--- src/rtl/score_display_if.sv ---
`default_nettype none
// ============================================================================
// Module      : score_display_if
// Description : Game-side bundle for score_display. The master drives the
//               score and the game event pulses; the slave (the display
//               block) returns the segment drive and the high-score status.
//               Signals:
//                 score[15:0]      packed BCD score, [15:12] thousands
//                 game_tick        one-cycle end-of-frame pulse
//                 game_start       one-cycle new-game pulse
//                 game_over        one-cycle end-of-game pulse
//                 show_high        1 = show high score, 0 = show snapshot
//                 seg[6:0]         {g,f,e,d,c,b,a}, active-high
//                 digit_en[3:0]    one-hot digit enable, bit0 = units
//                 high_score[15:0] best BCD score since reset
//                 new_high         last game beat the high score
//                 bcd_err          sticky, a non-BCD nibble was shown
// Revision    : 1.0 - initial release
// ============================================================================
interface score_display_if;
    logic [15:0] score;
    logic        game_tick;
    logic        game_start;
    logic        game_over;
    logic        show_high;
    logic [6:0]  seg;
    logic [3:0]  digit_en;
    logic [15:0] high_score;
    logic        new_high;
    logic        bcd_err;

    modport master (
        output score, game_tick, game_start, game_over, show_high,
        input  seg, digit_en, high_score, new_high, bcd_err
    );

    modport slave (
        input  score, game_tick, game_start, game_over, show_high,
        output seg, digit_en, high_score, new_high, bcd_err
    );
endinterface
`default_nettype wire

--- src/rtl/score_display.sv ---
`default_nettype none
// ============================================================================
// Module      : score_display
// Description : Four-digit multiplexed 7-segment score display with
//               per-frame snapshot, high-score tracking, leading-zero
//               blanking and a sticky non-BCD error flag.
//               Ports:
//                 clk   rising-edge clock
//                 rst   synchronous active-high reset
//                 bus   score_display_if.slave (score/events in,
//                       seg/digit_en/high_score/new_high/bcd_err out)
//               Parameters:
//                 SCAN_DIV       clk cycles per digit (2..65536)
//                 BLANK_LEADING  1 = blank leading-zero digits
// Revision    : 1.0 - initial release
// ============================================================================
module score_display #(
    parameter int SCAN_DIV      = 1024,
    parameter bit BLANK_LEADING = 1'b1
) (
    input  wire logic      clk,
    input  wire logic      rst,
    score_display_if.slave bus
);

    localparam int                   c_PRESC_W   = $clog2(SCAN_DIV);
    localparam logic [c_PRESC_W-1:0] c_PRESC_MAX = c_PRESC_W'(SCAN_DIV - 1);

    logic [15:0]          r_snap;
    logic [15:0]          r_high;
    logic                 r_new_high;
    logic                 r_bcd_err;
    logic [c_PRESC_W-1:0] r_presc;
    logic [1:0]           r_idx;
    logic [6:0]           r_seg;
    logic [3:0]           r_digit_en;

    logic [15:0] w_src;
    logic [3:0]  w_nib;
    logic        w_upper_zero;
    logic        w_blank;
    logic        w_bad;
    logic [6:0]  w_seg_code;
    logic [6:0]  w_seg_next;

    // Source is chosen combinationally every cycle, so a show_high or
    // snapshot change lands on the very next seg update mid-digit.
    assign w_src = bus.show_high ? r_high : r_snap;
    assign w_nib = w_src[{r_idx, 2'b00} +: 4];

    // A digit is a leading zero when it and every more-significant digit
    // are zero; the units digit is always shown.
    always_comb begin
        w_upper_zero = 1'b0;
        case (r_idx)
            2'd0:    w_upper_zero = 1'b0;
            2'd1:    w_upper_zero = (w_src[15:4]  == 12'h000);
            2'd2:    w_upper_zero = (w_src[15:8]  == 8'h00);
            default: w_upper_zero = (w_src[15:12] == 4'h0);
        endcase
    end

    assign w_blank = BLANK_LEADING && w_upper_zero;
    // A blanked digit is zero by construction, so it can never be non-BCD.
    assign w_bad   = (w_nib > 4'd9);

    always_comb begin
        w_seg_code = 7'h40;
        case (w_nib)
            4'd0:    w_seg_code = 7'h3F;
            4'd1:    w_seg_code = 7'h06;
            4'd2:    w_seg_code = 7'h5B;
            4'd3:    w_seg_code = 7'h4F;
            4'd4:    w_seg_code = 7'h66;
            4'd5:    w_seg_code = 7'h6D;
            4'd6:    w_seg_code = 7'h7D;
            4'd7:    w_seg_code = 7'h07;
            4'd8:    w_seg_code = 7'h7F;
            4'd9:    w_seg_code = 7'h6F;
            default: w_seg_code = 7'h40;
        endcase
    end

    assign w_seg_next = w_blank ? 7'h00 : w_seg_code;

    always_ff @(posedge clk) begin
        if (rst) begin
            r_snap     <= 16'h0000;
            r_high     <= 16'h0000;
            r_new_high <= 1'b0;
            r_bcd_err  <= 1'b0;
            r_presc    <= '0;
            r_idx      <= 2'd0;
            r_seg      <= 7'h00;
            r_digit_en <= 4'b0000;
        end else begin
            if (bus.game_tick) begin
                r_snap <= bus.score;
            end

            // game_over takes priority: a coincident game_start never
            // clears the flag that this game may have just set.
            if (bus.game_over) begin
                if (bus.score > r_high) begin
                    r_high     <= bus.score;
                    r_new_high <= 1'b1;
                end
            end else if (bus.game_start) begin
                r_new_high <= 1'b0;
            end

            if (r_presc == c_PRESC_MAX) begin
                r_presc <= '0;
                r_idx   <= r_idx + 2'd1;
            end else begin
                r_presc <= r_presc + 1'b1;
            end

            r_digit_en <= 4'b0001 << r_idx;
            r_seg      <= w_seg_next;
            r_bcd_err  <= r_bcd_err | w_bad;
        end
    end

    assign bus.seg        = r_seg;
    assign bus.digit_en   = r_digit_en;
    assign bus.high_score = r_high;
    assign bus.new_high   = r_new_high;
    assign bus.bcd_err    = r_bcd_err;

endmodule
`default_nettype wire
--- src/flat_wrapper.sv ---
// flat-port wrapper written by rule: the top's interface ports become plain ports
module score_display_flat 
#(
    parameter int SCAN_DIV      = 1024,
    parameter bit BLANK_LEADING = 1'b1
)
  (clk, rst, bus_score, bus_game_tick, bus_game_start, bus_game_over, bus_show_high, bus_seg, bus_digit_en, bus_high_score, bus_new_high, bus_bcd_err);
  score_display_if bus_i ();
  input  wire logic clk;
  input  wire logic rst;
  input wire logic [$bits(bus_i.score)-1:0] bus_score;
  input wire logic [$bits(bus_i.game_tick)-1:0] bus_game_tick;
  input wire logic [$bits(bus_i.game_start)-1:0] bus_game_start;
  input wire logic [$bits(bus_i.game_over)-1:0] bus_game_over;
  input wire logic [$bits(bus_i.show_high)-1:0] bus_show_high;
  output wire logic [$bits(bus_i.seg)-1:0] bus_seg;
  output wire logic [$bits(bus_i.digit_en)-1:0] bus_digit_en;
  output wire logic [$bits(bus_i.high_score)-1:0] bus_high_score;
  output wire logic [$bits(bus_i.new_high)-1:0] bus_new_high;
  output wire logic [$bits(bus_i.bcd_err)-1:0] bus_bcd_err;
  assign bus_i.score = bus_score;
  assign bus_i.game_tick = bus_game_tick;
  assign bus_i.game_start = bus_game_start;
  assign bus_i.game_over = bus_game_over;
  assign bus_i.show_high = bus_show_high;
  assign bus_seg = bus_i.seg;
  assign bus_digit_en = bus_i.digit_en;
  assign bus_high_score = bus_i.high_score;
  assign bus_new_high = bus_i.new_high;
  assign bus_bcd_err = bus_i.bcd_err;
  score_display #(.SCAN_DIV(SCAN_DIV), .BLANK_LEADING(BLANK_LEADING)) u_core (.clk(clk), .rst(rst), .bus(bus_i));
endmodule
--- config.mk ---
export PLATFORM = ihp-sg13g2
export DESIGN_NAME = score_display_flat
export DESIGN_NICKNAME = d
export VERILOG_FILES = /design/src/rtl/score_display_if.sv /design/src/rtl/score_display.sv /design/src/flat_wrapper.sv
export SDC_FILE = /design/constraint.sdc
export NUM_CORES = 1
export LEC_CHECK = 0
export ABC_CLOCK_PERIOD_IN_PS = 1700
export BUFFER_PORTS_ARGS = -buffer_cell sg13g2_buf_4
export CAP_MARGIN = 20
export CORE_AREA = 20 20 134 137
export DETAILED_ROUTE_END_ITERATION = 16
export DIE_AREA = 0 0 154 157
export MAX_ROUTING_LAYER = Metal4
export PLACE_DENSITY = 0.68
export SKIP_LAST_GASP = 1
export SLEW_MARGIN = 20
export SYNTH_ARGS = -nofsm -noshare
export SYNTH_HDL_FRONTEND = slang
export SYNTH_SLANG_ARGS = --single-unit
--- constraint.sdc ---
create_clock -name clk -period 1.7 [get_ports clk]
set_input_delay 0.17 -clock clk [delete_from_list [all_inputs] [get_ports clk]]
set_output_delay 0.17 -clock clk [all_outputs]
set_load 0.01 [all_outputs]
==> Yosys cells after proc, flatten, opt, wreduce, memory -nomap -nowiden <==
Memories as Yosys holds them, arrays and structs flattened. A register that Yosys moved wholly into a read port is not among the register bits.
Cells that the tools add are included.
{ "totals": {"reg_bits": 50, "romBits": 112, "in_bits": 22, "out_inout_bits": 29, "n_memories": 1} }
{ "classes": {"n_addsub": 2, "magnitude_cmp": 2, "n_eq_ne": 4, "n_shift": 2, "n_mux": 5, "bitwise_logic": 1, "n_reduce_logical": 9} }
{ "memory_table": {"columns": ["name", "words", "width", "rd", "rd_clocked_by_memory_dff", "write_ports", "line", "source"], "rows": [
  ["(name not given)", 16, 7, 1, 1, 0, "score_display.sv:69", "case (w_nib)"]
]} }
{ "op_table": {"columns": ["operator", "count"], "rows": [
  ["$gt A16 B16 Y1", 1],
  ["$mux W16", 1],
  ["$shiftx A16 B5 Y4", 1],
  ["$logic_not A12 Y1", 1],
  ["$add A10 B1 Y10 const B", 1],
  ["$eq A10 B10 Y1 const B", 1],
  ["$logic_not A8 Y1", 1],
  ["$gt A4 B4 Y1 const B", 1],
  ["$logic_not A4 Y1", 1],
  ["$reduce_and A2 Y1", 2],
  ["$reduce_or A2 Y1", 2],
  ["$shl A1 B2 Y4 const A", 1],
  ["$mux W1", 3],
  ["$pmux W1 S3", 1],
  ["$add A2 B1 Y2 const B", 1],
  ["$eq A2 B1 Y1 const B", 1],
  ["$eq A2 B2 Y1 const B", 1],
  ["$logic_not A2 Y1", 1],
  ["$ne A2 B1 Y1 const B", 1],
  ["$reduce_bool A2 Y1", 1],
  ["$or A1 B1 Y1", 1]
]} }

==> Depth between registers and ports, before layout <==
Gate-level depths: netlist of the first run.
{ "depth": {"ltp_word": 4, "ltp_mapped": 11, "ltp_nobuf": 7} }

==> Worst setup path before layout of the first run <==
OpenSTA, ideal clock, no wires.
{ "synth_timing": {"kind": "reg-to-reg", "from": "register u_core.r_high[9], in the netlist u_core.bus.high_score[9]", "to": "register u_core.r_high[15], in the netlist u_core.bus.high_score[15]", "setup_time_ns": 0.122, "arrival_time_ns": 1.209, "required_time_ns": 1.578, "slack_ns": 0.369, "path_stages_with_launch": 10, "n_path_buf": 2, "path_cell_list": "dfrbpq_1 xnor2_1 and3_1 and4_1 nand4_1 a21oi_1 a21o_1 buf_8 buf_8 mux2_1"} }
{ "synth_between": {"elab_chain_cells": 2} }
{ "synth_lines": {"columns": ["item", "line", "source"], "rows": [
  ["start: declaration", "score_display.sv:30", "logic [15:0] r_high;"],
  ["start signal: assignment", "score_display.sv:105", "r_high <= bus.score;"],
  ["$gt A16 B16 Y1", "score_display.sv:104", "if (bus.score > r_high) begin"],
  ["$reduce_and A2 Y1 (no line)", null, null]
]} }
No other way between the ends.
A chain may end at the register's enable or synchronous reset.

==> Worst setup path after layout of the first run <==
{ "layout_timing": {"from": "register u_core.r_high[9], in the netlist u_core.bus.high_score[9]", "to": "register u_core.r_high[7], in the netlist u_core.bus.high_score[7]"} }
The elaborated chain is that of the path after synthesis.

==> out/metrics.cfg, run 1 <==
[run_status]
status = finished with violations
violations = fanout limit

[timing]
setup_viol = 0
rsz0062_at_grt = false
drv_fanout = 1
fin_crit_sh_pct = 91.1
tns_ps = 0
finClkSkew_ps = 3.41
finalHoldWorstSlack_ps = 26.0
worst_pin_slew_ps = 227
slew_headroom_pct = 90.9
fin_crit_ps = 1550
fmax_mhz = 646
hold_violations = 0
postLayoutSetupSlackWorst_ps = 151
finalMaxSlewViolations = 0

[setup_path]
arrival_ps = 1760
cp-start-kind = register
critical_path_class = register to register
required_ps = 1910
endpoint_kind = register
crit_fanout = 8

[route]
routedWlPerCell_um = 22.9
antenna_left = 0
wl_metal2_mm = 6.20
vias_per_cell = 5.44
dr.pass1.iters = 4
wl_metal3_mm = 4.66
routed-wl-metal4_um = 148
dr.first_iter.drc_count = 94
drt_wl_total_mm = 11.0
vias = 2624
drcViolationCount = 0

[cts]
htreeDepth = 4
clk_latency_ps = 330
clock_sinks = 57
clock_path_buffers = 2
cts_tree = built
postCtsHoldBufs = 1
cts_buffers = 17
post-cts-setup-buffers = 0
cts.clk_slew.worst_paths_ps = 30
cts-root-buf = buf_4
cts-resized-gates = 0

[global_routing]
track_usage_pct = 9.22
antenna_found_initial = 0
grt_pass1_vias = 2739
grt_pass1_wl_mm = 17.6
grt_max_degree = 17
grt.overflow.total = 0

[synthesis]
yosysTopAreaCell = dfrbpq_1
seq_area_frac_synth_pct = 46.7
synth-main-ff-cell = dfrbpq_1
synthCells = 345
yosys.area.top_type_share_pct = 46.7
ys_warn_count = 1
netlist-cell-type-count = 33
avgSynthCellArea_sq_um = 17.3
synth_area_leaders = dfrbpq_1, mux2_1, nor2b_1
synth.ff_latch_count = 57
syn_area_sq_um = 5990

[place]
gp_congestion = 0.624
place_inst = 457
place_area_sq_um = 7070
io_buffers = 50
post-dp-hpwl_mm = 8.56
place_ws_ps = 155

[die]
start_util_pct = 46.4
die_x_um = 154
core-area_sq_um = 12900
taps = 0
rows = 30
dieArea_sq_um = 24200
ioPinCount = 51
die_y_um = 157

[pwr]
ir_drop_v = 0.00478
power_leakage_nw = 375
power_density_nw_per_um2 = 462
power.total_mw = 3.47

[final_layout]
antennaDiodeCount = 0
finalNonFillerCells = 482
mostFrequentLayoutCells = dfrbpq_1, tiehi, buf_4
fin_area_sq_um = 7520
nets = 499
drive_gt1_share_pct = 15.4
utilization_pct = 58.3
area_growth_pct = 25.6

[run]
maxCapViolations = 0

[min_path]
min_path_type = input pin to register

==> area by class of cell <==
| class | instances | area, sq um |
|---|---|---|
| clock buffer | 17 | 392 |
| multi-input combinational | 254 | 2870 |
| timing repair buffer | 76 | 942 |
| inverter | 14 | 76.2 |
| sequential | 57 | 2790 |
| tie | 57 | 414 |
| fill | 713 | 5380 |
| clock inverter | 7 | 38.1 |
==> metal layers <==
metal   share of wire (%)  GRT usage, %  vias up
Metal1                  -             -     1437
Metal2                 56          17.6     1145
Metal3                 42          9.83       42
Metal4                1.3             0        0
Metal5                  0             -        -
==> worst paths after layout <==
check	start	to	slack [ps]	depth (start not counted)
max	u_core.bus.high_score[9]	u_core.bus.high_score[7]	150	8
min	bus_score[1]	u_core.r_snap[1]	30	3
max reg2reg	u_core.bus.high_score[9]	u_core.bus.high_score[7]	150	8
min reg2reg	u_core.r_presc[0]	u_core.r_presc[0]	290	1
==> cells in the mapped netlist (2+ instances only) <==
master    instances
a21o_1            2
a21oi_1          33
a21oi_2           2
a22oi_1           2
and2_1            3
and3_1            2
and4_1            2
buf_1            11
buf_2             2
buf_4             2
buf_8             3
dfrbpq_1         57
inv_1            14
mux2_1           22
mux4_1            8
nand2_1          24
nand2b_1         28
nand3_1           4
nand4_1           6
nor2_1           28
nor2b_1          36
nor3_1            4
nor4_1            8
nor4_2            2
o21ai_1          11
or2_1             2
xnor2_1          12
xor2_1           10
==> cell families (layout without fill, tap and decap cells) <==
kind of cell / after synthesis / count (layout) / synth area share, %
AOI/OAI and AO/OA: 51 / 51 / 8.18
and+or+nand+nor: 151 / 151 / 22.6
other: 1 / 57 / 0.121
buffers and inverters: 33 / 114 / 5.34
xor gates and xnor gates: 22 / 22 / 5.34
DFF: 57 / 57 / 46.7
muxes: 30 / 30 / 11.8
==> state kept, by name (all words and copies together), names as in the netlist <==
signal and count:
u_core.bus.digit_en 4, u_core.bus.bcd_err 1, u_core.r_presc 10, u_core.r_idx 2
u_core.r_snap 16, u_core.bus.high_score 16, u_core.bus.seg 7, u_core.bus.new_high 1
==> power by group <==
group	switching, mW	total [mW]	internal [mW]
logic	0.182	0.399	0.217
registers	0.0460	1.95	1.91
clock network	0.403	1.12	0.720
==> critical path, stage by stage, from the launching register on <==
cell and delay (ps):
dfrbpq_1 260, xnor2_1 120, and3_1 120, and4_1 170
nand4_1 120, a21oi_1 110, a21o_1 100, buf_1 210
mux2_1 210
Power figures use the tool's default switching activity.
==> inputs of run 2 (changes only) <==
CORE_AREA = 20 20 181 104   (was 20 20 134 137)
DIE_AREA = 0 0 201 124   (was 0 0 154 157)
==> run 2 against run 1 <==
The run still ends with fanout limit unresolved; first-iteration DRC count grew 48%; global-route usage shrank 0.46 points; sequential share of layout area shrank 1.6 points; clock power grew 73%; combinational power grew 1%; power grew 24%; critical endpoint is now u_core.bus.high_score[3]; largest cell class unchanged; largest power group unchanged.
==> out/metrics.cfg, run 2 (synthesis gave the netlist of run 1 again) <==
[route]
drcViolationCount = 0  ; unchanged
vias = 2709  ; was 2624
antenna_left = 0  ; unchanged
wl_metal2_mm = 6.11  ; was 6.20 mm
dr.first_iter.drc_count = 139  ; was 94
vias_per_cell = 5.62  ; was 5.44
routedWlPerCell_um = 23.5  ; was 22.9 um
routed-wl-metal4_um = 147  ; was 148 um
drt_wl_total_mm = 11.3  ; was 11.0 mm
wl_metal3_mm = 5.08  ; was 4.66 mm
dr.pass1.iters = 4  ; unchanged

[timing]
drv_fanout = 1  ; unchanged
finClkSkew_ps = 13.0  ; was 3.41 ps
worst_pin_slew_ps = 323  ; was 227 ps
fin_crit_ps = 1500  ; was 1550 ps
setup_viol = 0  ; unchanged
finalMaxSlewViolations = 0  ; unchanged
fmax_mhz = 666  ; was 646 MHz
hold_violations = 0  ; unchanged
rsz0062_at_grt = false  ; unchanged
slew_headroom_pct = 87.1  ; was 90.9%
tns_ps = 0  ; unchanged
fin_crit_sh_pct = 88.4  ; was 91.1%

[final_layout]
area_growth_pct = 31.3  ; was 25.6%
antennaDiodeCount = 0  ; unchanged
nets = 499  ; unchanged
mostFrequentLayoutCells = dfrbpq_1, tiehi, buf_4  ; unchanged
final.fill_count = 664  ; was 713
fin_area_sq_um = 7860  ; was 7520 sq um
finalNonFillerCells = 482  ; unchanged
drive_gt1_share_pct = 15.6  ; was 15.4%

[cts]
cts.clk_slew.worst_paths_ps = 30  ; about the same
clock_sinks = 57  ; unchanged
cts_buffers = 17  ; unchanged
htreeDepth = 4  ; unchanged
cts-root-buf = buf_8  ; was buf_4
clock_path_buffers = 2  ; unchanged
cts_tree = built  ; unchanged
postCtsHoldBufs = 0  ; was 1
clk_latency_ps = 300  ; was 330 ps

[place]
io_buffers = 50  ; unchanged
place_inst = 458  ; was 457
place_area_sq_um = 7070  ; about the same
post-dp-hpwl_mm = 8.83  ; was 8.56 mm
gp_congestion = 0.590  ; was 0.624

[die]
rows = 21  ; was 30
start_util_pct = 46.9  ; was 46.4%
ioPinCount = 51  ; unchanged
die_x_um = 201  ; was 154 um
die_y_um = 124  ; was 157 um
taps = 0  ; unchanged
core-area_sq_um = 12800  ; was 12900 sq um
dieArea_sq_um = 24900  ; was 24200 sq um

[setup_path]
crit_fanout = 8  ; unchanged
arrival_ps = 1670  ; was 1760 ps
reg2regPathDepth = 8  ; unchanged
cp-start-kind = register  ; unchanged
r2r_slack_ps = 200  ; was 150 ps
r2r-start = u_core.bus.high_score[7]  ; was u_core.bus.high_score[9]
endpoint_kind = register  ; unchanged
crit_start = u_core.bus.high_score[7]  ; was u_core.bus.high_score[9]
r2r_end = u_core.bus.high_score[3]  ; was u_core.bus.high_score[7]
required_ps = 1870  ; was 1910 ps
critical_path_class = register to register  ; unchanged

[global_routing]
antenna_found_initial = 0  ; unchanged
grt.overflow.total = 0  ; unchanged
grt_pass1_vias = 2832  ; was 2739
grt_pass1_wl_mm = 18.0  ; was 17.6 mm
grt_max_degree = 17  ; unchanged
track_usage_pct = 8.77  ; was 9.22%

[min_path]
holdPathEnd = u_core.r_snap[9]  ; was u_core.r_snap[1]
hp-start = bus_score[9]  ; was bus_score[1]
min_path_type = input pin to register  ; unchanged
hold_depth = 3  ; unchanged

[run_status]
violations = fanout limit  ; unchanged
status = finished with violations  ; unchanged

[pwr]
power.total_mw = 4.30  ; was 3.47 mW
ir_drop_v = 0.00980  ; was 0.00478 V
power_density_nw_per_um2 = 547  ; was 462 nW/um^2
power_leakage_nw = 361  ; was 375 nW

[run]
maxCapViolations = 0  ; unchanged

-- run 2: cell count changes in the layout (fill, tap and decap cells not counted) --
cell	before	now
buf_16	0	16
buf_2	1	3
buf_4	51	50
buf_8	17	1
dlygate4sd3_1	1	0
-- run 2: worst max path at each step --
stage,end,slack [ps]
global placement,u_core.bus.high_score[0],190
CTS,u_core.bus.high_score[3],100
floorplan,u_core.bus.high_score[15],370
finish,u_core.bus.high_score[3],200
detailed placement,u_core.bus.high_score[3],120
global route,u_core.bus.high_score[3],80
-- run 2: metal layers --
layer   share of wire (%)  track usage [%]  vias up
Metal5                  0                -        -
Metal2                 54             15.3     1236
Metal3                 45             10.5       32
Metal4                1.3                0        0
Metal1                  -                -     1441
-- run 2: what timing repair did --
action	4_1_cts	5_1_grt
gates resized for setup	0	1
endpoints found under the setup margin	0	3
setup buffers	0	0
-- run 2: layout make-up --
cell class	count	area (sq um)	share of cell area (%)
Sequential cell	57	2790	35.5
Clock inverter	7	38.1	0.485
Tie cell	57	414	5.27
Timing Repair Buffer	76	920	11.7
Inverter	14	76.2	0.970
Multi-Input combinational cell	254	2870	36.5
Clock buffer	17	749	9.54
-- run 2: critical path: stages (launching register included) --
cell and delay [ps]:
dfrbpq_1 240, xor2_1 120, nor4_2 220, nor2b_1 150, a22oi_1 70, a21oi_1 120, a21o_1 110, buf_2 150
mux2_1 190
-- run 2: stage by stage --
| step | hold WS (ps) | util, % | setup slack, ps |
|---|---|---|---|
| after global routing | 44.3 | 61.5 | 75.8 |
| after floorplan | 264 | - | 369 |
| after detailed placement | 285 | 55.4 | 119 |
| after global placement | 278 | 55.4 | 189 |
| after CTS | 59.4 | 61.5 | 101 |
| final | 73.0 | 61.5 | 198 |
-- run 2: power breakdown --
group          internal, mW  switching (mW)
logic                 0.216           0.188
registers              1.91          0.0486
clock network          1.42           0.523
==> inputs of run 3 (changes only) <==
CORE_AREA = 20 20 107 174   (was 20 20 181 104)
DIE_AREA = 0 0 127 194   (was 0 0 201 124)
MAX_ROUTING_LAYER = unset   (was Metal4)
PLACE_DENSITY = 0.67   (was 0.68)
==> run 3 against run 2 <==
The flow still finishes with violations (fanout limit); register-to-register slack lost 30 ps; count of clock-buffer cells in the layout unchanged; final cell count down 0.21%; flip-flop and latch count unchanged.
==> out/metrics.cfg, run 3 (synthesis gave the netlist of run 1 again) <==
[place]
io_buffers = 50  ; unchanged
gp_congestion = 0.506  ; was 0.590
post-dp-hpwl_mm = 8.74  ; was 8.83 mm

[die]
rows = 40  ; was 21
taps = 0  ; unchanged
start_util_pct = 45.8  ; was 46.9%
die_y_um = 194  ; was 124 um
ioPinCount = 51  ; unchanged
die_x_um = 127  ; was 201 um
core-area_sq_um = 13100  ; was 12800 sq um
dieArea_sq_um = 24600  ; was 24900 sq um

[global_routing]
track_usage_pct = 6.52  ; was 8.77%
grt_max_degree = 17  ; unchanged
antenna_found_initial = 0  ; unchanged
grt_pass1_vias = 2632  ; was 2832
grt.overflow.total = 0  ; unchanged
grt_pass1_wl_mm = 17.2  ; was 18.0 mm

[route]
drcViolationCount = 0  ; unchanged
dr.first_iter.drc_count = 117  ; was 139
wl_metal2_mm = 6.86  ; was 6.11 mm
antenna_left = 0  ; unchanged
drt_wl_total_mm = 10.8  ; was 11.3 mm
vias = 2561  ; was 2709
vias_per_cell = 5.32  ; was 5.62
wl_metal3_mm = 3.81  ; was 5.08 mm
dr.pass1.iters = 4  ; unchanged
routedWlPerCell_um = 22.5  ; was 23.5 um
routed-wl-metal4_um = 160  ; was 147 um

[final_layout]
utilization_pct = 60.2  ; was 61.5%
antennaDiodeCount = 0  ; unchanged
area_growth_pct = 31.4  ; was 31.3%
drive_gt1_share_pct = 15.6  ; about the same
nets = 498  ; was 499
mostFrequentLayoutCells = dfrbpq_1, tiehi, buf_4  ; unchanged

[min_path]
min_path_type = input pin to register  ; unchanged
hp-start = rst  ; was bus_score[9]

[setup_path]
endpoint_kind = register  ; unchanged
crit_fanout = 8  ; unchanged
cp-start-kind = register  ; unchanged
arrival_ps = 1710  ; was 1670 ps
required_ps = 1870  ; about the same
critical_path_class = register to register  ; unchanged
crit_start = u_core.bus.high_score[13]  ; was u_core.bus.high_score[7]
r2r-start = u_core.bus.high_score[13]  ; was u_core.bus.high_score[7]

[timing]
fin_crit_ps = 1540  ; was 1500 ps
hold_violations = 0  ; unchanged
drv_fanout = 1  ; unchanged
worst_pin_slew_ps = 285  ; was 323 ps
fmax_mhz = 651  ; was 666 MHz
finClkSkew_ps = 6.26  ; was 13.0 ps
rsz0062_at_grt = false  ; unchanged
slew_headroom_pct = 88.6  ; was 87.1%
setup_viol = 0  ; unchanged
tns_ps = 0  ; unchanged
finalMaxSlewViolations = 0  ; unchanged
fin_crit_sh_pct = 90.4  ; was 88.4%

[run]
maxCapViolations = 0  ; unchanged

[pwr]
ir_drop_v = 0.00349  ; was 0.00980 V
power_density_nw_per_um2 = 543  ; was 547 nW/um^2
power_leakage_nw = 379  ; was 361 nW

[cts]
cts-resized-gates = 0  ; unchanged
clk_latency_ps = 290  ; was 300 ps
htreeDepth = 4  ; unchanged
post-cts-setup-buffers = 0  ; unchanged
cts-root-buf = buf_8  ; unchanged
clock_path_buffers = 2  ; unchanged
cts_buffers = 17  ; unchanged
postCtsHoldBufs = 0  ; unchanged
clock_sinks = 57  ; unchanged
cts.clk_slew.worst_paths_ps = 30  ; about the same
cts_tree = built  ; unchanged

[run_status]
violations = fanout limit  ; unchanged
status = finished with violations  ; unchanged

## run 3: cell count changes in the layout (fill, tap and decap cells not counted)
cell,change
buf_8,+1
buf_1,-1
buf_2,-1
## run 3: through the flow
| stage | cell area [sq um] | std cells | total power [mW] | hold WS (ps) | setup WS, ps |
|---|---|---|---|---|---|
| floorplan | 6390 | 401 | 2.22 | 264 | 369 |
| global placement | 7080 | 457 | 2.36 | 289 | 133 |
| detailed placement | 7080 | 457 | 2.37 | 288 | 120 |
| CTS | 7860 | 481 | 4.30 | 29.6 | 105 |
| global route | 7860 | 481 | 4.40 | 26.8 | 18.9 |
| finish | 7860 | 481 | 4.27 | 39.9 | 163 |
## run 3: layout make-up
type                            count  area, sq um
Clock buffer                       17          749
Clock inverter                      7         38.1
Fill cell                         693         5200
Inverter                           14         76.2
Multi-Input combinational cell    254         2870
Sequential cell                    57         2790
Tie cell                           57          414
Timing Repair Buffer               75          927
## run 3: path summary, 6_finish.rpt
check | endpoint | cells past startpoint | slack [ps]
max | u_core.bus.high_score[12] | 8 | 160
min | u_core.r_snap[2] | 2 | 40
max reg2reg | u_core.bus.high_score[12] | 8 | 160
min reg2reg | u_core.r_presc[0] | 1 | 290
## run 3: metal layers
metal | part of all wire, % | up-vias | global-route usage [%]
Metal1 | - | 1445 | -
Metal2 | 63 | 1075 | 18.9
Metal3 | 35 | 41 | 8.44
Metal4 | 1.5 | 0 | 0.175
Metal5 | 0 | - | 0
## run 3: power breakdown
group	internal (mW)	switching, mW	total, mW
Sequential	1.91	0.0483	1.96
Combinational	0.216	0.180	0.396
Clock	1.42	0.497	1.91
Total	3.54	0.726	4.27
## run 3: worst max-delay path: stages, from the launching register on
cell and delay, ps:
dfrbpq_1 250, nor2b_1 70, nand2b_1 100, nor4_1 230, nand4_1 190, nand3_1 100
a21o_1 130, buf_2 150, mux2_1 190
